[src/rtl/mem_port_arbiter_if.sv]
// Requester-side and memory-side handshake bundle shared by the memory port arbiter.
// The arbiter connects through the master modport and its environment through the slave modport.
interface mem_port_arbiter_if #(
  parameter int NUM_REQ = 2,
  parameter int ADDR_W  = 32,
  parameter int XLEN    = 32
);
  logic [NUM_REQ-1:0]        req_valid;
  logic [NUM_REQ-1:0]        req_we;
  logic [NUM_REQ*ADDR_W-1:0] req_addr;
  logic [NUM_REQ*XLEN-1:0]   req_wdata;
  logic [NUM_REQ-1:0]        req_ready;
  logic [XLEN-1:0]           req_rdata;
  logic                      mem_req;
  logic                      mem_we;
  logic [ADDR_W-1:0]         mem_addr;
  logic [XLEN-1:0]           mem_wdata;
  logic [XLEN-1:0]           mem_rdata;
  logic                      mem_ready;

  modport master (
    input  req_valid, req_we, req_addr, req_wdata, mem_rdata, mem_ready,
    output req_ready, req_rdata, mem_req, mem_we, mem_addr, mem_wdata
  );

  modport slave (
    output req_valid, req_we, req_addr, req_wdata, mem_rdata, mem_ready,
    input  req_ready, req_rdata, mem_req, mem_we, mem_addr, mem_wdata
  );
endinterface

[src/rtl/mem_port_arbiter.sv]
// Round-robin arbiter sharing one memory port between NUM_REQ requesters, with the grant
// locked across wait states, a stall-cycle counter and a sticky stuck-bus watchdog.
module mem_port_arbiter #(
  parameter int NUM_REQ = 2,
  parameter int ADDR_W  = 32,
  parameter int XLEN    = 32,
  parameter int TIMEOUT = 256
) (
  input  logic                       clk,
  input  logic                       rst,
  mem_port_arbiter_if.master         bus,
  output logic                       busy,
  output logic [$clog2(NUM_REQ)-1:0] owner_id,
  output logic                       timeout_err,
  output logic [31:0]                stall_cycles
);
  localparam int PTR_W = $clog2(NUM_REQ);
  localparam int CNT_W = $clog2(TIMEOUT + 1);

  typedef enum logic {IDLE, HOLD} state_t;

  state_t            state_q, state_d;
  logic [PTR_W-1:0]  rr_ptr_q, rr_ptr_d;
  logic [PTR_W-1:0]  owner_q, owner_d;
  logic [CNT_W-1:0]  wait_cnt_q, wait_cnt_d;
  logic              timeout_q, timeout_d;
  logic [31:0]       stall_q, stall_d;

  logic [PTR_W-1:0]  winner;
  logic [PTR_W-1:0]  scan_idx;
  logic              found;
  logic [PTR_W-1:0]  sel;
  logic              mem_req_c;
  logic [NUM_REQ-1:0] ready_vec;

  logic [ADDR_W-1:0] addr_arr  [NUM_REQ];
  logic [XLEN-1:0]   wdata_arr [NUM_REQ];

  generate
    for (genvar gi = 0; gi < NUM_REQ; gi++) begin : g_unpack
      assign addr_arr[gi]  = bus.req_addr[gi*ADDR_W +: ADDR_W];
      assign wdata_arr[gi] = bus.req_wdata[gi*XLEN +: XLEN];
    end
  endgenerate

  // Modular increment; off never exceeds NUM_REQ-1 so one subtraction suffices.
  function automatic logic [PTR_W-1:0] wrap_inc(input logic [PTR_W-1:0] base,
                                                input int unsigned off);
    int unsigned s;
    s = 32'(base) + off;
    if (s >= NUM_REQ) s = s - NUM_REQ;
    return s[PTR_W-1:0];
  endfunction

  always_comb begin
    winner   = rr_ptr_q;
    scan_idx = rr_ptr_q;
    found    = 1'b0;
    for (int i = 0; i < NUM_REQ; i++) begin
      scan_idx = wrap_inc(rr_ptr_q, i);
      if (!found && bus.req_valid[scan_idx]) begin
        winner = scan_idx;
        found  = 1'b1;
      end
    end
  end

  always_comb begin
    state_d    = state_q;
    rr_ptr_d   = rr_ptr_q;
    owner_d    = owner_q;
    wait_cnt_d = wait_cnt_q;
    timeout_d  = timeout_q;
    sel        = owner_q;
    mem_req_c  = 1'b0;
    ready_vec  = '0;

    case (state_q)
      IDLE: begin
        if (found) begin
          sel       = winner;
          mem_req_c = 1'b1;
          if (bus.mem_ready) begin
            rr_ptr_d = wrap_inc(winner, 1);
          end else begin
            owner_d    = winner;
            wait_cnt_d = CNT_W'(1);
            state_d    = HOLD;
          end
        end
      end
      HOLD: begin
        mem_req_c = 1'b1;
        if (bus.mem_ready) begin
          rr_ptr_d   = wrap_inc(owner_q, 1);
          wait_cnt_d = '0;
          state_d    = IDLE;
        end else begin
          if (wait_cnt_q < CNT_W'(TIMEOUT)) wait_cnt_d = wait_cnt_q + CNT_W'(1);
          // Flag lands on the same edge the counter reaches TIMEOUT.
          if (wait_cnt_q >= CNT_W'(TIMEOUT - 1)) timeout_d = 1'b1;
        end
      end
      default: state_d = IDLE;
    endcase

    if (rst) mem_req_c = 1'b0;
    if (mem_req_c && bus.mem_ready) ready_vec[sel] = 1'b1;

    stall_d = stall_q;
    if (mem_req_c && !bus.mem_ready && (stall_q != 32'hFFFF_FFFF)) stall_d = stall_q + 32'd1;
  end

  always_ff @(posedge clk) begin
    if (rst) begin
      state_q    <= IDLE;
      rr_ptr_q   <= '0;
      owner_q    <= '0;
      wait_cnt_q <= '0;
      timeout_q  <= 1'b0;
      stall_q    <= '0;
    end else begin
      state_q    <= state_d;
      rr_ptr_q   <= rr_ptr_d;
      owner_q    <= owner_d;
      wait_cnt_q <= wait_cnt_d;
      timeout_q  <= timeout_d;
      stall_q    <= stall_d;
    end
  end

  assign bus.mem_req   = mem_req_c;
  assign bus.mem_we    = mem_req_c & bus.req_we[sel];
  assign bus.mem_addr  = mem_req_c ? addr_arr[sel]  : '0;
  assign bus.mem_wdata = mem_req_c ? wdata_arr[sel] : '0;
  assign bus.req_ready = ready_vec;
  assign bus.req_rdata = bus.mem_rdata;

  assign busy         = (state_q == HOLD) && !rst;
  assign owner_id     = sel;
  assign timeout_err  = timeout_q;
  assign stall_cycles = stall_q;
endmodule

[src/flat_wrapper.sv]
// flat-port wrapper written by rule: the top's interface ports become plain ports
module mem_port_arbiter_flat 
#(
  parameter int NUM_REQ = 2,
  parameter int ADDR_W  = 32,
  parameter int XLEN    = 32,
  parameter int TIMEOUT = 256
)
  (clk, rst, busy, owner_id, timeout_err, stall_cycles, bus_req_valid, bus_req_we, bus_req_addr, bus_req_wdata, bus_mem_rdata, bus_mem_ready, bus_req_ready, bus_req_rdata, bus_mem_req, bus_mem_we, bus_mem_addr, bus_mem_wdata);
  mem_port_arbiter_if #(.NUM_REQ(NUM_REQ), .ADDR_W(ADDR_W), .XLEN(XLEN)) bus_i ();
  input  logic clk;
  input  logic rst;
  output logic busy;
  output logic [$clog2(NUM_REQ)-1:0] owner_id;
  output logic timeout_err;
  output logic [31:0] stall_cycles;
  input wire logic [$bits(bus_i.req_valid)-1:0] bus_req_valid;
  input wire logic [$bits(bus_i.req_we)-1:0] bus_req_we;
  input wire logic [$bits(bus_i.req_addr)-1:0] bus_req_addr;
  input wire logic [$bits(bus_i.req_wdata)-1:0] bus_req_wdata;
  input wire logic [$bits(bus_i.mem_rdata)-1:0] bus_mem_rdata;
  input wire logic [$bits(bus_i.mem_ready)-1:0] bus_mem_ready;
  output wire logic [$bits(bus_i.req_ready)-1:0] bus_req_ready;
  output wire logic [$bits(bus_i.req_rdata)-1:0] bus_req_rdata;
  output wire logic [$bits(bus_i.mem_req)-1:0] bus_mem_req;
  output wire logic [$bits(bus_i.mem_we)-1:0] bus_mem_we;
  output wire logic [$bits(bus_i.mem_addr)-1:0] bus_mem_addr;
  output wire logic [$bits(bus_i.mem_wdata)-1:0] bus_mem_wdata;
  assign bus_i.req_valid = bus_req_valid;
  assign bus_i.req_we = bus_req_we;
  assign bus_i.req_addr = bus_req_addr;
  assign bus_i.req_wdata = bus_req_wdata;
  assign bus_i.mem_rdata = bus_mem_rdata;
  assign bus_i.mem_ready = bus_mem_ready;
  assign bus_req_ready = bus_i.req_ready;
  assign bus_req_rdata = bus_i.req_rdata;
  assign bus_mem_req = bus_i.mem_req;
  assign bus_mem_we = bus_i.mem_we;
  assign bus_mem_addr = bus_i.mem_addr;
  assign bus_mem_wdata = bus_i.mem_wdata;
  mem_port_arbiter #(.NUM_REQ(NUM_REQ), .ADDR_W(ADDR_W), .XLEN(XLEN), .TIMEOUT(TIMEOUT)) u_core (.clk(clk), .rst(rst), .bus(bus_i), .busy(busy), .owner_id(owner_id), .timeout_err(timeout_err), .stall_cycles(stall_cycles));
endmodule
[config.mk]
export PLATFORM = ihp-sg13g2
export DESIGN_NAME = mem_port_arbiter_flat
export DESIGN_NICKNAME = d
export VERILOG_FILES = /design/src/rtl/mem_port_arbiter_if.sv /design/src/rtl/mem_port_arbiter.sv /design/src/flat_wrapper.sv
export SDC_FILE = /design/constraint.sdc
export NUM_CORES = 1
export LEC_CHECK = 0
export ABC_AREA = 0
export BUFFER_PORTS_ARGS = -buffer_cell sg13g2_buf_2
export CAP_MARGIN = 20
export CORE_UTILIZATION = 36
export DETAILED_ROUTE_END_ITERATION = 8
export PLACE_DENSITY_LB_ADDON = 0.1
export SETUP_SLACK_MARGIN = 0.05
export SLEW_MARGIN = 25
export SYNTH_ARGS = -nofsm -noshare
export SYNTH_HDL_FRONTEND = slang
export SYNTH_SLANG_ARGS = --single-unit
[constraint.sdc]
create_clock -name clk -period 2.9 [get_ports clk]
set_input_delay 0.29 -clock clk [delete_from_list [all_inputs] [get_ports clk]]
set_output_delay 0.29 -clock clk [all_outputs]
set_load 0.005 [all_outputs]
# Word-level counts from Yosys, hierarchy flattened
# Index checks and enable logic that the tools add are counted.
[totals] output_inout_bits=135 elab_cells=91 reg_bits=45 inputBits=167
[op_classes] reduce_logical=13 n_bitwise=4 magnitude_cmp=11 eq_ne=6 add_sub_neg=9 mux=42
[op_table] cell="32-bit 2-to-1 mux" n=8
[op_table] cell="9-bit 2-to-1 mux" n=4
[op_table] cell="32-bit by 1-bit adder with 32-bit output (second input constant)" n=1
[op_table] cell="32-bit != test (second input constant)" n=1
[op_table] cell="1-bit 2-to-1 mux" n=24
[op_table] cell="9-bit one-hot mux with 2 select lines" n=1
[op_table] cell="3-bit AND reduction" n=4
[op_table] cell="9-bit by 1-bit adder with 9-bit output (second input constant)" n=1
[op_table] cell="9-bit by 8-bit greater-or-equal comparator with 1-bit output (second input constant)" n=1
[op_table] cell="9-bit < comparator (second input constant)" n=1
[op_table] cell="2-bit greater-or-equal comparator (second input constant)" n=4
[op_table] cell="1-bit by 1-bit adder with 2-bit output (second input constant)" n=3
[op_table] cell="1-bit logical AND" n=6
[op_table] cell="1-bit by 2-bit < comparator with 1-bit output (second input constant)" n=3
[op_table] cell="2-bit != test (second input constant)" n=3
[op_table] cell="1-bit one-hot mux with 2 select lines" n=3
[op_table] cell="1-bit subtractor (second input constant)" n=4
[op_table] cell="1-bit zero test" n=3
[op_table] cell="3-bit != test (second input constant)" n=1
[op_table] cell="1-bit by 2-bit greater-or-equal comparator with 1-bit output (second input constant)" n=1
[op_table] cell="2-bit 2-to-1 mux" n=1
[op_table] cell="2-bit by 1-bit != test with 1-bit output (second input constant)" n=1
[op_table] cell="1-bit NOT" n=2
[op_table] cell="1-bit NOT with 2-bit output" n=1
[op_table] cell="3 further kinds" n=3

# Longest topological paths before layout
# Gate-level depths: netlist of run 1.
[depth] depth_word=15 depth_mapped=10 depth_no_buf=6

# Least setup slack after synthesis of run 1
# Ideal clock, no wire load.
[synth_path] path_type="input -> register" start="in rst" end="reg u_core.stall_q[17] (netlist: u_core.stall_cycles[17])" path_slack_ps=1444 arrival_time_ps=1334 n_path_buf=3 stages=8 setup_ps=122 required_ps=2778 cell_sequence="buf_1 -> or2_1 -> or4_1 -> buf_1 -> or2_1 -> buf_2 -> nor4_1 -> mux2_1"
[synth_via] elab_chain_cells=3
[synth_lines] element="start, declared" line="flat_wrapper.sv:12" text="input logic rst;"
[synth_lines] element="1-bit 2-to-1 mux" line="mem_port_arbiter.sv:107" text="if (rst) mem_req_c = 1'b0;"
[synth_lines] element="1-bit logical AND (2 in a row)" line="mem_port_arbiter.sv:111" text="if (mem_req_c && !bus.mem_ready && (stall_q != 32'hFFFF_FFFF)) stall_d = stall_q + 32'd1;"
[synth_lines] element="end signal, assigned" line="mem_port_arbiter.sv:128" text="stall_q <= stall_d;"
[synth_lines] element="end, declared" line="mem_port_arbiter.sv:27" text="logic [31:0] stall_q, stall_d;"
# Several ways; a longest one is shown, not always the timed one.
# A chain may end at the register's enable or synchronous reset.

# Worst setup path in the final report of run 1
[layout_path] start="reg u_core.state_q" end="out bus_mem_addr[21]"
[layout_via] elab_chain_cells=6 elab_cells_between_ends=9 cone_classes="mux: 7; bitwise: 2"
[layout_lines] element="start, declared" line="mem_port_arbiter.sv:22" text="state_t state_q, state_d;"
[layout_lines] element="start signal, assigned" line="mem_port_arbiter.sv:123" text="state_q <= state_d;"
[layout_lines] element="1-bit 2-to-1 mux" line="mem_port_arbiter.sv:78" text="case (state_q)"
[layout_lines] element="1-bit NOT with 2-bit output (implied by the code)" line="mem_port_arbiter.sv:134" text="assign bus.mem_addr = mem_req_c ? addr_arr[sel] : '0;"
[layout_lines] element="32-bit 2-to-1 mux (implied by the code) (3 in a row)" line="mem_port_arbiter.sv:134"
[layout_lines] element="32-bit 2-to-1 mux (*)" line="mem_port_arbiter.sv:134"
[layout_lines] element="end, declared" line="flat_wrapper.sv:27" text="output wire logic [$bits(bus_i.mem_addr)-1:0] bus_mem_addr;"
# Mark *: on every way between the ends. The rest lies on a longest branch, timed or not. The select of a mux whose other input is x is not followed.

==> impl_metrics.py, run 1 <==
metrics = {
    "setup_path": {
        "cp_max_fo": 8,
        "startpoint": "u_core.state_q",
        "criticalPathCategory": "reg -> out",
        "crit_arrival_ns": 1.98,
        "worst_setup_path_end_kind": "output pin",
        "timing.rr.end": "u_core.stall_cycles[3]",
        "startpoint_type": "flip-flop",
        "r2r-start": "u_core.stall_cycles[1]",
        "cp.required_ns": 2.61,
        "rr_worst_depth": 6,
        "reg2reg_setup_slack_ns": 1.32,
    },
    "placed_design": {
        "numPortBuffers": 237,
        "gp_congestion": 0.497,
        "dpl.hpwl_mm": 19.3,
        "dpl_cell_area_um2": 8960,
    },
    "logic_synthesis": {
        "ys_top_cells_by_count": "nand2_1 (152), a21oi_1 (90), buf_1 (68)",
        "syn_area_per_cell_um2": 11.9,
        "synth_area_leader_cell": "dfrbpq_1",
        "syn_area_um2": 6750,
        "ys_seq_area_share_pct": 32.7,
        "yosysTopAreaCellShare_pct": 32.7,
        "netlist_instances": 565,
        "synth_area_leaders": "dfrbpq_1 (33%), nand2_1 (16%), a21oi_1 (12%)",
        "synth_ff_type": "dfrbpq_1",
        "ys_seq_elements": 45,
        "ys_warn_count": 1,
        "synthDistinctLibCells": 34,
        "yosysMostFrequentCell": "nand2_1",
    },
    "clock_tree": {
        "clock_sinks": 45,
        "cts_hold_buf": 0,
        "numCtsBuffers": 9,
        "clock_path_buffers": 2,
        "clkLatencyLatePin_ns": 0.23,
        "path_clk_slew_ns": 0.05,
        "cts-root-buf": "buf_4",
        "cts_setup_buffers": 0,
        "htree_levels": 3,
        "cts_tree": "done",
        "ctsResizeCount": 0,
    },
    "die": {
        "ios": 302,
        "initial_core_util_pct": 37.4,
        "fp.dieW_um": 172,
        "die_h_um": 172,
        "core-area_um2": 18000,
        "taps": 0,
        "dieArea_um2": 29600,
        "rows": 35,
    },
    "finish": {
        "final_area_um2": 9110,
        "diodes": 0,
        "fin_nets": 995,
        "area_delta_synth_final_pct": 35.0,
        "drive_gt1_share_pct": 32.2,
    },
    "global_route": {
        "grt_usage_pct": 9.76,
        "grt_start_max_net_pins": 9,
        "grt.overflow.total": 0,
        "grt_pass1_wl_mm": 32.4,
        "antenna_found_initial": 0,
        "grt_pass1_vias": 4457,
    },
    "status": {
        "status": "finished, final reports clean",
    },
    "sta": {
        "maxSlewViolCount": 0,
        "fin_crit_sh_pct": 78.4,
        "rsz0062_at_grt": "false",
        "period_minus_slack_ns": 2.27,
        "worstMarginPinSlew_ns": 0.330,
        "slew_headroom_pct": 86.8,
        "drv_fanout": 0,
        "fin_tns_setup_ns": 0,
        "hold_viol": 0,
        "setup_viol": 0,
        "max_freq_ghz": 0.440,
        "clock_skew_ns": 0.00909,
    },
    "detailed_routing": {
        "vias": 4752,
        "drt-initial-drc-count": 297,
        "drt_first_pass_iters": 5,
        "wl_metal2_mm": 12.4,
        "ant_nets": 0,
        "wirelength_mm": 22.2,
        "drc": 0,
        "wl_metal4_um": 987,
        "viasPerCell": 5.73,
        "wl_metal3_mm": 8.83,
        "post_drt_wl_per_cell_um": 26.8,
    },
    "min_path": {
        "holdCritStartpoint": "bus_mem_ready",
        "worst_hold_path.endpoint": "u_core.rr_ptr_q",
        "hp-class": "in -> reg",
        "whs_path_depth": 2,
    },
    "job": {
        "cap_violations": 0,
    },
    "power_and_ir_drop": {
        "p_leak_nw": 586,
        "ir_drop_v": 0.00211,
        "power.density_nw_per_um2": 151,
    },
}
## sequential cells by signal, summed over array words and instances (netlist names)
| register | flops |
|---|---|
| u_core.timeout_err | 1 |
| u_core.wait_cnt_q | 9 |
| u_core.stall_cycles | 32 |
| u_core.state_q | 1 |
| u_core.owner_q | 1 |
| u_core.rr_ptr_q | 1 |
## worst max-delay path, stage by stage, from the launching register on
cell	delay, ns
dfrbpq_1	0.21
buf_1	0.14
inv_1	0.11
nand3_1	0.06
and2_1	0.15
buf_1	0.16
buf_1	0.15
buf_1	0.14
buf_1	0.17
buf_1	0.19
nand2_1	0.09
a21oi_1	0.10
buf_2	0.10
## through the flow
step | power [mW] | util [%] | instances | setup slack, ns | hold slack [ns]
after CTS | 1.39 | 50.5 | 829 | 0.601 | 0.252
after floorplan | 0.988 | - | 609 | 1.44 | 0.278
after global routing | 1.44 | 50.5 | 829 | 0.347 | 0.251
after global placement | 1.12 | 49.7 | 817 | 0.941 | 0.285
after detailed placement | 1.13 | 49.7 | 817 | 0.836 | 0.300
final | 1.38 | 50.5 | 829 | 0.627 | 0.247
## metal layers
metal	GRT usage [%]	vias up	share of wire, %
Metal5	0	-	0
Metal4	0.0616	2	4.4
Metal3	13.9	157	40
Metal2	26.4	2215	56
Metal1	-	2378	-
## worst max path at each step
stage | to | slack [ns] | cells after the start
floorplan | u_core.stall_cycles[17] | 1.44 | 8
global placement | bus_mem_addr[21] | 0.94 | 12
detailed placement | bus_mem_addr[16] | 0.84 | 12
CTS | bus_mem_addr[16] | 0.60 | 12
global route | bus_mem_addr[16] | 0.35 | 12
finish | bus_mem_addr[21] | 0.63 | 12
## cell families after synthesis
kind of cell | count (synthesis) | share of synthesized area (%)
and+or+nand+nor | 278 | 35.3
other | 1 | 0.108
DFF | 45 | 32.7
xor gates and xnor gates | 2 | 0.430
muxes | 7 | 1.88
buffers and inverters | 97 | 10.5
AOI/OAI and AO/OA | 135 | 19.1
## power breakdown
| part | switching [mW] | internal (mW) |
|---|---|---|
| Sequential | 0.00369 | 0.843 |
| Combinational | 0.149 | 0.126 |
| Clock | 0.140 | 0.117 |
## cell usage in the layout, fill, tap and decap left out, drive strengths merged, types with 13 or more instances in the layout
| master | n |
|---|---|
| nand3 | 13 |
| dfrbpq | 45 |
| tiehi | 45 |
| buf | 292 |
| nor2 | 31 |
| or3 | 16 |
| o21ai | 33 |
| nand2 | 152 |
| nor3 | 16 |
| inv | 25 |
| a21oi | 98 |
## final cells by class
cell class | count | area, um2
tie | 45 | 327
timing repair buffer | 283 | 2490
clock buffer | 9 | 131
clock inverter | 3 | 16.3
fill | 1165 | 8930
sequential | 45 | 2200
inverter | 22 | 120
multi-input combinational | 422 | 3820
No activity file was read; power rests on OpenSTA's default activity.
==> inputs of run 2 (changes only) <==
Clock period 2.9 ns to 2 ns, I/O delays scaled along.
==> impl_metrics.py, run 2 (same netlist as run 1, synthesis figures left out) <==
metrics = {
    "status": {
        "status": "finished, final reports clean",
    },
    "setup_path": {
        "cp.required_ns": 1.80,
        "critPathTopFamily": "buffers and inverters",
        "path_buf_inv": 5,
        "worst_setup_path_end_kind": "output pin",
        "crit_slowest_cell": "dfrbpq_1",
        "r2r-start": "u_core.stall_cycles[21]",
        "timing.rr.end": "u_core.stall_cycles[3]",
        "startpoint_type": "flip-flop",
        "crit_chain": "buf_1 -> o21ai_1 -> and2_1 -> buf_2 -> buf_1 -> buf_2 -> nand2_1 -> a21oi_1 -> buf_2",
        "rr_worst_depth": 6,
        "slowest_delay_ns": 0.18,
        "reg2reg_setup_slack_ns": 0.39,
        "crit_arrival_ns": 1.57,
        "path_common_cell": "buf_2",
        "criticalPathCategory": "reg -> out",
        "cp_max_fo": 8,
    },
    "global_route": {
        "grt_pass1_wl_mm": 32.6,
        "antenna_found_initial": 0,
        "grt_pass1_vias": 4550,
        "grt_usage_pct": 9.81,
        "grt_start_max_net_pins": 9,
        "grt.overflow.total": 0,
    },
    "detailed_routing": {
        "vias": 4762,
        "drt_first_pass_iters": 4,
        "drc": 0,
        "viasPerCell": 5.70,
        "ant_nets": 0,
        "wirelength_mm": 22.3,
        "drt-initial-drc-count": 279,
        "post_drt_wl_per_cell_um": 26.6,
    },
    "die": {
        "rows": 35,
        "fp.dieW_um": 172,
        "initial_core_util_pct": 37.4,
        "ios": 302,
        "core-area_um2": 18000,
        "die_h_um": 172,
        "dieArea_um2": 29600,
        "taps": 0,
    },
    "min_path": {
        "hp-class": "in -> reg",
        "worst_hold_path.endpoint": "u_core.stall_cycles[9]",
        "holdCritStartpoint": "rst",
        "whs_path_depth": 2,
    },
    "sta": {
        "maxSlewViolCount": 0,
        "worstMarginPinSlew_ns": 0.362,
        "fin_tns_setup_ns": 0,
        "finalWorstSetupSlack_ns": 0.225,
        "clock_skew_ns": 0.00695,
        "setup_viol": 0,
        "rsz0062_at_grt": "true",
        "max_freq_ghz": 0.563,
        "drv_fanout": 0,
        "period_minus_slack_ns": 1.77,
        "fin_crit_sh_pct": 88.7,
        "slew_headroom_pct": 85.6,
        "hold_viol": 0,
    },
    "finish": {
        "drive_gt1_share_pct": 32.5,
        "fin_nets": 1002,
        "largest_reg_flops": 32,
        "area_delta_synth_final_pct": 36.0,
        "fill_cells": 1160,
        "mostFrequentLayoutCell": "buf_2",
        "final_cell_mix": "buf_2 (242), nand2_1 (152), a21oi_1 (90)",
        "diodes": 0,
        "final_area_um2": 9170,
    },
    "clock_tree": {
        "numCtsBuffers": 9,
        "cts_tree": "done",
        "cts_hold_buf": 0,
        "clock_sinks": 45,
        "cts-root-buf": "buf_4",
        "clock_path_buffers": 2,
        "htree_levels": 3,
        "clkLatencyLatePin_ns": 0.23,
        "path_clk_slew_ns": 0.05,
    },
    "placed_design": {
        "gp_congestion": 0.500,
        "dpl.hpwl_mm": 19.5,
        "numPortBuffers": 237,
        "place_ws_ns": 0.357,
        "dpl_cell_area_um2": 9010,
    },
    "power_and_ir_drop": {
        "power.density_nw_per_um2": 219,
        "ir_drop_v": 0.00408,
        "p_leak_nw": 586,
    },
    "job": {
        "cap_violations": 0,
    },
}
[run 2: report_power, final]
group          internal [mW]  switching [mW]
combinational          0.186           0.218
sequential              1.22         0.00490
clock                  0.170           0.207
[run 2: worst register-to-register path, stage delays in order (launching register included)]
cell	delay [ns]
dfrbpq_1	0.23
nand4_1	0.22
or4_1	0.33
nor4_2	0.30
buf_1	0.21
o21ai_1	0.11
a21oi_2	0.08
[run 2: per-layer routing]
layer   wire length, um  global-route usage (%)
Metal5                0                       0
Metal4              542                   0.200
Metal3             8970                    14.3
Metal2            12700                    26.0
[run 2: area by class of cell]
cell class              count  area, um2  share of cell area [%]
multi-input cells         422       3830                    41.8
clock buffers               9        131                    1.42
clock inverters             3       16.3                   0.178
flip-flops and latches     45       2200                    24.0
repair buffers            290       2540                    27.7
inverters                  22        120                    1.31
tie cells                  45        327                    3.56
[run 2: worst max-delay path by stage]
stage	startpoint	endpoint	slack, ns	cells after the start
floorplan	u_core.stall_cycles[21]	u_core.stall_cycles[1]	0.58	8
detailed placement	bus_req_valid[0]	bus_mem_addr[16]	0.36	10
global placement	bus_req_valid[0]	bus_mem_wdata[17]	0.43	10
CTS	u_core.state_q	bus_mem_addr[16]	0.11	9
finish	u_core.state_q	bus_mem_addr[16]	0.23	9
global route	u_core.state_q	bus_mem_addr[16]	0.04	9
[run 2: metrics by stage]
| stage | utilization [%] | std cells | power (mW) | hold slack, ns |
|---|---|---|---|---|
| global placement | 50.0 | 824 | 1.63 | 0.287 |
| CTS | 50.8 | 836 | 2.02 | 0.150 |
| floorplan | - | 609 | 1.43 | 0.278 |
| finish | 50.9 | 836 | 2.01 | 0.151 |
| global route | 50.9 | 836 | 2.10 | 0.148 |
| detailed placement | 50.0 | 824 | 1.64 | 0.286 |
[run 2: timing repair]
action,CTS,global route
gates resized for setup,0,6
endpoints found under the setup margin,0,32
setup buffers,0,0
==> inputs of run 3 (changes only) <==
Clock period 2 ns to 2.21 ns, I/O delays scaled along.
==> impl_metrics.py, run 3 (same netlist as run 1, synthesis figures left out) <==
metrics = {
    "status": {
        "status": "finished, final reports clean",
    },
    "sta": {
        "fin_tns_setup_ns": 0,
        "hold_viol": 0,
        "rsz0062_at_grt": "false",
        "clock_skew_ns": 0.00960,
        "maxSlewViolCount": 0,
        "period_minus_slack_ns": 1.93,
        "fin_hold_ws_ns": 0.184,
        "worstMarginPinSlew_ns": 0.341,
        "drv_fanout": 0,
        "fin_crit_sh_pct": 87.5,
        "setup_viol": 0,
        "slew_headroom_pct": 86.4,
        "max_freq_ghz": 0.517,
    },
    "finish": {
        "fin_cells": 830,
        "diodes": 0,
        "fin_nets": 996,
        "drive_gt1_share_pct": 32.5,
        "largest_reg_flops": 32,
        "area_delta_synth_final_pct": 35.2,
        "fill_cells": 1145,
        "mostFrequentLayoutCell": "buf_2",
        "final_cell_mix": "buf_2 (241), nand2_1 (152), a21oi_1 (90)",
    },
    "global_route": {
        "antenna_found_initial": 0,
        "grt.overflow.total": 0,
        "grt_usage_pct": 9.89,
        "grt_pass1_wl_mm": 32.9,
        "grt_start_max_net_pins": 9,
        "grt_pass1_vias": 4558,
    },
    "die": {
        "dieArea_um2": 29600,
        "rows": 35,
        "taps": 0,
        "die_h_um": 172,
        "initial_core_util_pct": 37.4,
        "ios": 302,
        "core-area_um2": 18000,
        "fp.dieW_um": 172,
    },
    "setup_path": {
        "crit_arrival_ns": 1.71,
        "rr_worst_depth": 6,
        "cp.required_ns": 1.99,
        "timing.rr.end": "u_core.stall_cycles[8]",
        "r2r-start": "u_core.stall_cycles[0]",
        "startpoint_type": "flip-flop",
        "cp_max_fo": 8,
        "worst_setup_path_end_kind": "output pin",
        "criticalPathCategory": "reg -> out",
        "reg2reg_setup_slack_ns": 0.57,
    },
    "detailed_routing": {
        "ant_nets": 0,
        "viasPerCell": 5.68,
        "drt_first_pass_iters": 4,
        "drc": 0,
        "vias": 4711,
        "drt-initial-drc-count": 265,
        "wirelength_mm": 22.1,
        "post_drt_wl_per_cell_um": 26.7,
    },
    "clock_tree": {
        "numCtsBuffers": 9,
        "cts-root-buf": "buf_4",
        "clkLatencyLatePin_ns": 0.23,
        "cts_tree": "done",
        "clock_path_buffers": 2,
        "path_clk_slew_ns": 0.04,
        "cts_hold_buf": 0,
        "clock_sinks": 45,
        "htree_levels": 3,
    },
    "power_and_ir_drop": {
        "ir_drop_v": 0.00476,
        "power_mw": 1.81,
        "p_leak_nw": 591,
        "power.density_nw_per_um2": 199,
    },
    "placed_design": {
        "numPortBuffers": 237,
        "gp_congestion": 0.524,
        "placedCellCount": 818,
        "dpl.hpwl_mm": 19.3,
    },
    "min_path": {
        "holdCritStartpoint": "bus_mem_ready",
        "hp-class": "in -> reg",
        "whs_path_depth": 2,
        "worst_hold_path.endpoint": "u_core.rr_ptr_q",
    },
    "job": {
        "cap_violations": 0,
    },
}
run 3: stage by stage:
| step | worst slack (ns) | cell area [um2] | utilization, % |
|---|---|---|---|
| after floorplan | 0.794 | 7070 | - |
| after global placement | 0.563 | 8970 | 49.7 |
| after detailed placement | 0.436 | 8970 | 49.7 |
| after CTS | 0.169 | 9120 | 50.5 |
| after global routing | 0.0599 | 9120 | 50.6 |
| final | 0.277 | 9120 | 50.6 |
run 3: per-layer routing:
metal,vias up,track usage (%),wire [um]
Metal5,-,0,0
Metal4,0,0.215,966
Metal3,148,14.6,9240
Metal2,2184,26.0,11900
Metal1,2379,-,-
run 3: what timing repair did:
| item | in CTS | in global routing |
|---|---|---|
| setup buffers | 0 | 0 |
| setup endpoints to repair | 0 | 13 |
| resized for setup | 0 | 3 |
run 3: worst max path at each step:
stage / end / start / slack, ns
after detailed placement: bus_mem_addr[16] / u_core.state_q / 0.44
after global placement: bus_mem_addr[21] / u_core.state_q / 0.56
final: bus_mem_wdata[3] / u_core.state_q / 0.28
after floorplan: u_core.stall_cycles[1] / u_core.stall_cycles[21] / 0.79
after CTS: bus_mem_addr[16] / u_core.state_q / 0.17
after global routing: bus_mem_wdata[3] / u_core.state_q / 0.06
run 3: layout make-up:
cell class	instances	area, um2	share of cell area (%)
timing repair buffer	284	2500	27.4
tie	45	327	3.58
sequential	45	2200	24.2
inverter	22	120	1.31
clock inverter	3	16.3	0.179
clock buffer	9	131	1.43
multi-input combinational	422	3820	41.9
run 3: worst max-delay path: stages, from the launching register on:
cell and delay (ns):
dfrbpq_1 0.18, buf_1 0.13, nor3_1 0.26, or2_1 0.20, buf_1 0.17, buf_1 0.19, buf_1 0.18, a21oi_1 0.08
buf_2 0.10
run 3: where the power goes:
| part | internal (mW) | switching, mW |
|---|---|---|
| clock network | 0.154 | 0.188 |
| logic | 0.166 | 0.196 |
| registers | 1.11 | 0.00468 |
